### config.mk
export PLATFORM = asap7
export DESIGN_NAME = booth_mul_arbiter
export DESIGN_NICKNAME = d
export VERILOG_FILES = /design/src/rtl/booth_mul_arbiter.sv
export SDC_FILE = /design/constraint.sdc
export NUM_CORES = 1
export LEC_CHECK = 0
export ABC_AREA = 1
export BUFFER_PORTS_ARGS = -buffer_cell BUFx3_ASAP7_75t_R
export CORE_MARGIN = 2
export CORE_UTILIZATION = 56
export CORNER = BC
export CTS_CLUSTER_SIZE = 24
export DETAILED_ROUTE_END_ITERATION = 10
export GPL_ROUTABILITY_DRIVEN = 1
export GPL_TIMING_DRIVEN = 0
export PLACE_DENSITY = 0.88
export SLEW_MARGIN = 20
export SYNTH_ARGS = -nofsm -noshare
export SYNTH_HDL_FRONTEND = slang
export SYNTH_SLANG_ARGS = --single-unit
### constraint.sdc
# times in ps, capacitances in fF
create_clock -name i_clk -period 580 [get_ports i_clk]
set_clock_uncertainty 5 [all_clocks]
set_input_delay 116 -clock i_clk [delete_from_list [all_inputs] [get_ports i_clk]]
set_output_delay 116 -clock i_clk [all_outputs]
set_load 3 [all_outputs]
### src/rtl/booth_mul_arbiter.sv
// booth_mul_arbiter
//   Round-robin front end that shares a single radix-4 booth_mul between N_REQ
//   requesters. One request is captured at a time. Its operands are held on the
//   multiplier for MUL_LAT cycles, and the signed product is then returned to the
//   requester that issued it as a one-cycle response pulse.
//
//   Optional feature: define BOOTH_ARB_STATS_EN to add o_grant_cnt. This port
//   carries one 16-bit saturating grant counter per requester.
module booth_mul_arbiter #(
  parameter int WORD_LEN = 8,
  parameter int N_REQ    = 4,
  parameter int MUL_LAT  = 2
) (
  input  logic                      i_clk,
  input  logic                      i_arst_n,
  input  logic [N_REQ-1:0]          i_req_valid,
  output logic [N_REQ-1:0]          o_req_ready,
  input  logic [N_REQ*WORD_LEN-1:0] i_req_multiplier,
  input  logic [N_REQ*WORD_LEN-1:0] i_req_multiplicand,
  output logic [N_REQ-1:0]          o_rsp_valid,
  output logic [2*WORD_LEN-1:0]     o_rsp_result,
  output logic [WORD_LEN-1:0]       o_mul_multiplier,
  output logic [WORD_LEN-1:0]       o_mul_multiplicand,
  input  logic [2*WORD_LEN-1:0]     i_mul_result,
  output logic                      o_busy
`ifdef BOOTH_ARB_STATS_EN
  ,
  output logic [N_REQ*16-1:0]       o_grant_cnt
`endif
);

  localparam int ID_W  = (N_REQ > 1) ? $clog2(N_REQ) : 1;
  localparam int CNT_W = (MUL_LAT > 1) ? $clog2(MUL_LAT) : 1;
  localparam logic [CNT_W-1:0] CNT_LAST = CNT_W'(MUL_LAT - 1);
  localparam logic [N_REQ-1:0] ONE_HOT0 = N_REQ'(1);

  typedef enum logic [1:0] {
    IDLE  = 2'd0,
    ISSUE = 2'd1,
    RESP  = 2'd2
  } state_t;

  state_t              state;
  state_t              state_next;
  logic [ID_W-1:0]     rr_ptr;
  logic [ID_W-1:0]     rsp_id;
  logic [ID_W-1:0]     winner;
  logic [ID_W:0]       idx;
  logic                any_valid;
  logic                grant_en;
  logic [CNT_W-1:0]    cnt;
  logic [WORD_LEN-1:0] multiplier_q;
  logic [WORD_LEN-1:0] multiplicand_q;
  logic [2*WORD_LEN-1:0] result_q;

  // Advance a requester index by one, wrapping at N_REQ (N_REQ need not be a power of two)
  function automatic logic [ID_W-1:0] wrap_inc(input logic [ID_W-1:0] v);
    if (v == ID_W'(N_REQ - 1)) begin
      return '0;
    end
    return v + ID_W'(1);
  endfunction

  // Round-robin search: the first valid requester at or after rr_ptr wins
  always_comb begin
    any_valid = 1'b0;
    winner    = '0;
    idx       = '0;
    for (int i = 0; i < N_REQ; i++) begin
      idx = {1'b0, rr_ptr} + (ID_W+1)'(i);
      if (idx >= (ID_W+1)'(N_REQ)) begin
        idx = idx - (ID_W+1)'(N_REQ);
      end
      if (!any_valid && i_req_valid[idx[ID_W-1:0]]) begin
        any_valid = 1'b1;
        winner    = idx[ID_W-1:0];
      end
    end
  end

  // State register
  always_ff @(posedge i_clk or negedge i_arst_n) begin
    if (!i_arst_n) begin
      state <= IDLE;
    end else begin
      state <= state_next;
    end
  end

  // Next-state and handshake outputs; a grant is only possible in IDLE or in the RESP cycle
  always_comb begin
    state_next  = state;
    grant_en    = 1'b0;
    o_req_ready = '0;
    o_rsp_valid = '0;
    o_busy      = 1'b0;
    case (state)
      IDLE: begin
        if (any_valid) begin
          grant_en   = 1'b1;
          state_next = ISSUE;
        end
      end
      ISSUE: begin
        o_busy = 1'b1;
        if (cnt == CNT_LAST) begin
          state_next = RESP;
        end
      end
      RESP: begin
        o_busy      = 1'b1;
        o_rsp_valid = ONE_HOT0 << rsp_id;
        if (any_valid) begin
          grant_en   = 1'b1;
          state_next = ISSUE;
        end else begin
          state_next = IDLE;
        end
      end
      default: begin
        state_next = IDLE;
      end
    endcase
    if (grant_en && i_arst_n) begin
      o_req_ready = ONE_HOT0 << winner;
    end
  end

  // Operand capture, round-robin pointer, latency counter and result register
  always_ff @(posedge i_clk or negedge i_arst_n) begin
    if (!i_arst_n) begin
      rr_ptr         <= '0;
      rsp_id         <= '0;
      cnt            <= '0;
      multiplier_q   <= '0;
      multiplicand_q <= '0;
      result_q       <= '0;
    end else begin
      if (grant_en) begin
        multiplier_q   <= i_req_multiplier[int'(winner)*WORD_LEN +: WORD_LEN];
        multiplicand_q <= i_req_multiplicand[int'(winner)*WORD_LEN +: WORD_LEN];
        rsp_id         <= winner;
        rr_ptr         <= wrap_inc(winner);
      end
      if (state == ISSUE) begin
        if (cnt == CNT_LAST) begin
          cnt      <= '0;
          result_q <= i_mul_result;
        end else begin
          cnt <= cnt + CNT_W'(1);
        end
      end else begin
        cnt <= '0;
      end
    end
  end

  assign o_mul_multiplier   = multiplier_q;
  assign o_mul_multiplicand = multiplicand_q;
  assign o_rsp_result       = result_q;

`ifdef BOOTH_ARB_STATS_EN
  logic [15:0] grant_cnt [N_REQ];

  for (genvar k = 0; k < N_REQ; k++) begin : g_stats
    // Count transfers granted to requester k, saturating at all-ones
    always_ff @(posedge i_clk or negedge i_arst_n) begin
      if (!i_arst_n) begin
        grant_cnt[k] <= '0;
      end else if (grant_en && (winner == ID_W'(k)) && (grant_cnt[k] != 16'hFFFF)) begin
        grant_cnt[k] <= grant_cnt[k] + 16'd1;
      end
    end
    assign o_grant_cnt[k*16 +: 16] = grant_cnt[k];
  end
`endif

endmodule
==> impl_metrics.yaml, run 1 <==
outcome:
  status: "completed"
clock_network:
  clockBufferDepth: 2
  cts_setup_buffers: 0
  cts-buffers-inserted: 5
  cts_tree: "done"
  cts_sinks: 39
  cts-root-buf: "BUFx2"
  clk_latency_ps: 40
  postCtsHoldBufs: 0
  path_clk_slew_ps: 29
  post_cts_resized: 0
  htreeDepth: 2
logic_synthesis:
  netlist_area_sq_um: 45.1
  ys_types: 25
  synth_async_sr_flop_share_pct: 100
  syn_avg_cell_area_sq_um: 0.126
  ys_seq_area_share_pct: 32.8
  synthFlopType: "DFFASRHQNx1"
  ys_ff_latch: 39
  ys_warn_count: 1
  synth_cells: 358
critical_path:
  cp_num_buf_inv: 4
  crit_cells: 11
  worstPathCellList: "BUFx3 > NOR2x1 > NOR2x1 > NOR2x1 > OAI21x1 > NAND2x2 > OAI21x1 > BUFx4f > INVx1 > AND3x1 > BUFx3"
  slowest_stage: "OAI21x1"
  ff2ff_setup_slack_ps: 284
  slowest_delay_ps: 41
  crit_type: "in -> out"
  critPathArrivalTime_ps: 340
  cp.required_ps: 459
  cp-end-kind: "primary output"
  crit_path_end: "o_req_ready[1]"
  cpLargestDelayFamily: "simple AND/OR/NAND/NOR gates"
  path_max_fanout: 10
  r2r-start: "rr_ptr[0]"
  cp-start-kind: "input pin"
  reg2reg_depth: 11
  r2r_end: "o_mul_multiplicand[7]"
  crit_path_start: "i_req_valid[0]"
  cp_common_cell: "NOR2x1"
floorplanning:
  start_util_pct: 58.6
  die_area_sq_um: 168
  die_x_um: 13.0
  die_y_um: 13.0
  fp.coreArea_sq_um: 77.0
  num_rows: 32
  boundaryPins: 127
timing:
  rsz0062_at_grt: "false"
  worst_slew_pin_slew_ps: 96.8
  setup-tns-final_ps: 0
  fin_ws_ps: 119
  min_period_ps: 461
  slew_headroom_pct: 69.8
  hold_violations: 0
  max_freq_mhz: 2170
  setup_viol: 0
  drv_slew: 0
  fin_crit_sh_pct: 79.4
placed_design:
  place_ws_ps: 121
  globalplace.congestion: 0.560
  hpwl_um: 991
  numPortBuffers: 126
  place_inst: 586
route:
  vias: 3669
  firstDrtPassIters: 4
  antenna_left: 0
  routed_via_density: 6.18
  drt_wl_total_um: 1160
  drc: 0
  drt_iter0_drc: 78
  post_drt_wl_per_cell_um: 1.96
hold_path:
  hold_class: "reg -> reg"
final_layout:
  fin_cells: 594
  final_util_pct: 78.5
  n_antenna_cell: 0
  final_nets: 615
  final_common_cell: "BUFx3"
  drive_gt1_share_pct: 33.6
  final_cell_mix: "BUFx3 (129), INVx1 (60), NOR2x1 (40), OAI21x1 (40)"
  area_delta_synth_final_pct: 34.0
  fill_cells: 417
global_route:
  grt_pass1_wl_um: 1840
  grt_usage_pct: 8.51
  grt_pass1_vias: 3704
  overflow: 0
  grt_start_max_net_pins: 41
flow_run:
  cap_violations: 0
==> sequential cells by signal, indices dropped and copies added (netlist names) <==
register,cells
o_rsp_result,16
o_mul_multiplicand,8
o_mul_multiplier,8
rr_ptr,2
rsp_id,2
state,2
cnt,1
==> metrics by stage <==
stage                     area [sq um]  hold slack [ps]
after CTS                         60.4             40.4
after floorplan                   46.8             38.2
after global placement            59.7             39.2
final                             60.4             40.2
after detailed placement          59.7             40.3
after global routing              60.4             42.1
==> worst register-to-register path: cells and delay by family, from the launching register on <==
kind / cells / stage delay, ps
and+or+nand+nor: 5 / 87
DFF: 1 / 63
AOI/OAI and AO/OA: 4 / 81
buffers and inverters: 2 / 48
==> worst min path at each step <==
stage,slack (ps),depth (start not counted),endpoint,start
6_report,40,1,cnt,cnt
5_1_grt,42,1,cnt,cnt
4_1_cts,40,1,cnt,cnt
3_5_place_dp,40,1,cnt,cnt
3_3_place_gp,39,1,cnt,cnt
2_1_floorplan,38,1,cnt,cnt
==> layout make-up <==
type | instances | area, sq um | share of cell area [%]
clock buffers | 6 | 0.598 | 0.989
flip-flops and latches | 39 | 14.8 | 24.5
repair buffers | 126 | 11.0 | 18.2
tie cells | 39 | 1.71 | 2.82
clock inverters | 2 | 0.175 | 0.290
multi-input cells | 236 | 25.4 | 42.0
well taps | 64 | 1.87 | 3.09
plain buffers | 21 | 2.22 | 3.67
inverters | 61 | 2.71 | 4.49
==> layer usage <==
| metal | vias up | global-route usage, % | wire length, um |
|---|---|---|---|
| M7 | - | 0 | 0 |
| M6 | 0 | 0 | 0 |
| M5 | 0 | 3.63 | 82 |
| M4 | 60 | 5.40 | 183 |
| M3 | 253 | 16.3 | 526 |
| M2 | 1899 | 16.7 | 371 |
| M1 | 1457 | - | - |
==> kinds of logic (layout without fill, tap and decap cells) <==
logic type	count (synthesis)	after routing	synth area share (%)
other cells	1	39	0.0970
xor+xnor	4	4	1.45
simple gates	116	116	25.0
compound gates	116	116	29.7
buf+inv	82	216	10.9
flops	39	39	32.8
==> cell usage after synthesis (all sizes together), types with 3 or more instances <==
library cell  number  share of area (%)
BUF               21                4.9
INV               61                6.0
NOR2              54                 12
DFFASRHQN         39                 33
NAND2             30                6.1
AO21              37                7.2
OAI21             40                 10
XOR2               3                1.1
AND4               4               0.90
AOI211            16                6.2
AND2               3               0.58
AND3              23                4.5
AOI21             22                5.7
Power of run 1 is not shown: default switching activity piles up to over one toggle a cycle in this logic, so the estimate is an artifact.
==> run 2: changes to the inputs <==
Settings changed: CORE_UTILIZATION 56 to 52, PLACE_DENSITY 0.88 to 0.83.
Clock period 580 ps to 430 ps, I/O delays scaled along.
==> impl_metrics.yaml, run 2 (synthesized netlist as in run 1, its figures left out) <==
outcome:
  status: "completed"
final_layout:
  final_cell_area_sq_um: 60.9
  largest_reg_flops: 16
  drive_gt1_share_pct: 34.1
  final_nets: 619
  n_antenna_cell: 0
  final_common_cell: "BUFx3"
  area_delta_synth_final_pct: 35.0
  final_cell_mix: "BUFx3 (132), INVx1 (60), NOR2x1 (40), OAI21x1 (40)"
clock_network:
  cts_tree: "done"
  cts_sinks: 39
  post_cts_resized: 0
  path_clk_slew_ps: 29
  cts-root-buf: "BUFx2"
  clockBufferDepth: 2
  cts-buffers-inserted: 5
  clk_latency_ps: 40
  htreeDepth: 2
critical_path:
  path_max_fanout: 10
  r2r-start: "rr_ptr[0]"
  r2r_end: "o_mul_multiplicand[7]"
  ff2ff_setup_slack_ps: 125
  cp.required_ps: 339
  crit_type: "reg -> out"
  critPathArrivalTime_ps: 321
  cp-end-kind: "primary output"
  cp-start-kind: "flop"
  reg2reg_depth: 13
route:
  vias: 3711
  m4WireLength_um: 195
  routedLengthm2_um: 376
  post_drt_wl_per_cell_um: 1.94
  antenna_left: 0
  routed_via_density: 6.19
  drt_wl_total_um: 1160
  drt_iter0_drc: 77
  drc: 0
  firstDrtPassIters: 3
  m3_wirelength_um: 515
timing:
  slew_headroom_pct: 70.2
  setup_viol: 0
  min_period_ps: 412
  drv_slew: 0
  rsz0062_at_grt: "false"
  setup-tns-final_ps: 0
  max_freq_mhz: 2430
  worst_slew_pin_slew_ps: 95.3
  hold_violations: 0
  fin_crit_sh_pct: 95.7
hold_path:
  hold_class: "reg -> reg"
  min_to: "cnt"
  whs_path_depth: 1
  hold_path.startpoint: "cnt"
flow_run:
  cap_violations: 0
global_route:
  grt_start_max_net_pins: 41
  grt_usage_pct: 7.91
  grt_pass1_wl_um: 1820
  overflow: 0
  grt_pass1_vias: 3552
floorplanning:
  fp.coreArea_sq_um: 82.3
  start_util_pct: 54.8
  die_y_um: 13.3
  num_rows: 33
  die_area_sq_um: 177
  die_x_um: 13.3
  boundaryPins: 127
placed_design:
  numPortBuffers: 126
  hpwl_um: 981
  place_area_sq_um: 59.7
  globalplace.congestion: 0.562
[run 2: changes by cell type in the layout (fill, tap and decap cells not counted)]
cell    previous run  this run
INVx3              1         0
INVx5              1         0
BUFx3            129       132
BUFx6f             3         4
INVx4              1         3
[run 2: metal layers]
layer / vias to the layer above / global-route usage (%) / part of all wire (%)
M1: 1466 / - / -
M4: 64 / 6.09 / 17
M2: 1910 / 15.6 / 32
M6: 0 / 0 / 0
M3: 271 / 14.4 / 44
M5: 0 / 3.11 / 6.6
M7: - / 0 / 0
[run 2: critical path, cell delays in order (launching register included)]
cell and delay, ps:
DFFASRHQNx1 63, BUFx6f 27, NOR2x2 12, NOR2x2 13, NOR2x1 14, NOR2x1 13
NAND2x1 16, NOR2x1 12, AOI21x1 10, BUFx3 23, BUFx2 32, AND3x1 24
BUFx3 15
[run 2: worst max path at each step]
stage | endpoint | depth (start not counted) | from | slack [ps]
after floorplan | o_req_ready[1] | 9 | i_req_valid[0] | 72
after global placement | o_req_ready[1] | 11 | i_req_valid[0] | 33
after detailed placement | o_req_ready[3] | 11 | i_req_valid[0] | 28
after CTS | o_req_ready[3] | 11 | rr_ptr[0] | 7
after global routing | o_req_ready[0] | 12 | rr_ptr[0] | 6
final | o_req_ready[1] | 12 | rr_ptr[0] | 18
[run 2: through the flow]
stage | hold slack (ps) | util (%) | worst slack, ps | instances
3_5_place_dp | 40.9 | 72.6 | 28.2 | 588
5_1_grt | 41.2 | 74.0 | 5.83 | 600
4_1_cts | 40.9 | 73.5 | 6.54 | 596
6_report | 41.5 | 74.0 | 18.4 | 600
2_1_floorplan | 38.2 | - | 72.2 | 396
3_3_place_gp | 39.5 | 72.6 | 32.9 | 588
[run 2: what timing repair did]
action / CTS / global route
endpoints found under the setup margin: 0 / 2
hold buffers: 0 / 0
setup buffers: 0 / 4
[run 2: cell type report]
type | instances | area [sq um]
Sequential cell | 39 | 14.8
Buffer | 21 | 2.22
Multi-Input combinational cell | 236 | 25.4
Clock inverter | 2 | 0.175
Timing Repair Buffer | 130 | 11.4
Tap cell | 66 | 1.92
Clock buffer | 6 | 0.598
Tie cell | 39 | 1.71
Inverter | 61 | 2.71
Fill cell | 437 | 21.4
Power of run 2 is left out for the same reason.
==> run 3: changes to the inputs <==
Settings changed: CORE_MARGIN 2 to not set.
==> impl_metrics.yaml, run 3 (synthesized netlist as in run 1, its figures left out) <==
critical_path:
  worstPathCellList: "BUFx6f > NOR2x2 > NOR2x2 > NOR2x1 > NOR2x1 > NAND2x1 > NOR2x1 > AOI21x1 > BUFx3 > BUFx2 > AND3x1 > BUFx3"
  cp_common_cell: "NOR2x1"
  critPathArrivalTime_ps: 320
  slowest_delay_ps: 64
  cpLargestDelayFamily: "simple AND/OR/NAND/NOR gates"
  r2r_end: "o_mul_multiplier[3]"
  cp_num_buf_inv: 4
  cp.required_ps: 339
  ff2ff_setup_slack_ps: 137
  cp-start-kind: "flop"
  r2r-start: "rr_ptr[0]"
  path_max_fanout: 10
  cp-end-kind: "primary output"
  slowest_stage: "DFFASRHQNx1"
  crit_type: "reg -> out"
  reg2reg_depth: 12
route:
  drt_iter0_drc: 69
  post_drt_wl_per_cell_um: 1.69
  drt_wl_total_um: 1020
  vias: 3682
  m3_wirelength_um: 472
  drc: 0
  antenna_left: 0
  routedLengthm2_um: 336
  routed_via_density: 6.10
  m4WireLength_um: 165
  firstDrtPassIters: 3
timing:
  setup_viol: 0
  min_period_ps: 411
  fin_crit_sh_pct: 95.6
  setup-tns-final_ps: 0
  rsz0062_at_grt: "false"
  hold_violations: 0
  worst_slew_pin_slew_ps: 111
  fin_ws_ps: 18.9
  slew_headroom_pct: 65.4
  drv_slew: 0
  max_freq_mhz: 2430
clock_network:
  path_clk_slew_ps: 27
  cts_setup_buffers: 0
  postCtsHoldBufs: 0
  cts_tree: "done"
  clk_latency_ps: 39
  cts-buffers-inserted: 5
  cts-root-buf: "BUFx2"
  post_cts_resized: 0
  cts_sinks: 39
  htreeDepth: 2
  clockBufferDepth: 2
final_layout:
  area_delta_synth_final_pct: 35.0
  n_antenna_cell: 0
  drive_gt1_share_pct: 34.3
  final_cell_area_sq_um: 60.9
  fill_cells: 492
  largest_reg_flops: 16
  final_cell_mix: "BUFx3 (135), INVx1 (60), NOR2x1 (40), OAI21x1 (40)"
  final_nets: 621
  final_common_cell: "BUFx3"
placed_design:
  globalplace.congestion: 0.544
  place_ws_ps: 29.3
  hpwl_um: 845
  place_area_sq_um: 59.8
  numPortBuffers: 126
global_route:
  grt_pass1_wl_um: 1680
  grt_usage_pct: 10.1
  grt_start_max_net_pins: 41
  overflow: 0
  grt_pass1_vias: 3693
hold_path:
  hold_path.startpoint: "cnt"
  whs_path_depth: 1
  min_to: "cnt"
  hold_class: "reg -> reg"
flow_run:
  cap_violations: 0
floorplanning:
  fp.coreArea_sq_um: 85.3
  die_x_um: 11.3
  die_area_sq_um: 128
  die_y_um: 11.3
  start_util_pct: 52.9
  num_rows: 34
  boundaryPins: 127
outcome:
  status: "completed"
run 3: changes by cell type in the layout (fill, tap and decap cells not counted), sizes merged:
cell,previous run,this run
BUF,157,159
run 3: worst max path at each step:
stage | start | endpoint | slack (ps) | cells past startpoint
floorplan | i_req_valid[0] | o_req_ready[1] | 72 | 9
global placement | i_req_valid[0] | o_req_ready[1] | 33 | 11
detailed placement | i_req_valid[0] | o_req_ready[1] | 29 | 11
CTS | rr_ptr[0] | o_req_ready[1] | 9 | 11
global route | rr_ptr[0] | o_req_ready[1] | 7 | 12
finish | rr_ptr[0] | o_req_ready[1] | 19 | 12
run 3: layout make-up:
cell class | instances | area [sq um] | area share (%)
Tap cell | 68 | 1.98 | 3.26
Multi-Input combinational cell | 236 | 25.4 | 41.6
Tie cell | 39 | 1.71 | 2.80
Sequential cell | 39 | 14.8 | 24.3
Clock buffer | 6 | 0.437 | 0.718
Timing Repair Buffer | 132 | 11.5 | 19.0
Buffer | 21 | 2.22 | 3.64
Inverter | 61 | 2.71 | 4.45
Clock inverter | 2 | 0.146 | 0.239
run 3: per-layer routing:
layer  track usage, %  share of wire, %  up-vias
M6                  0                 0        0
M4               5.59                16       53
M2               21.5                33     1915
M5               2.76               4.6        0
M3               19.9                46      244
M1                  -                 -     1470
M7                  0                 0        -
run 3: stage by stage:
stage	utilization, %	std cells	hold slack, ps
after floorplan	-	396	38.2
after detailed placement	70.1	590	40.2
after global routing	71.4	604	42.4
after global placement	70.1	590	39.3
final	71.4	604	40.0
after CTS	70.8	598	40.3
Power of run 3 is left out for the same reason.
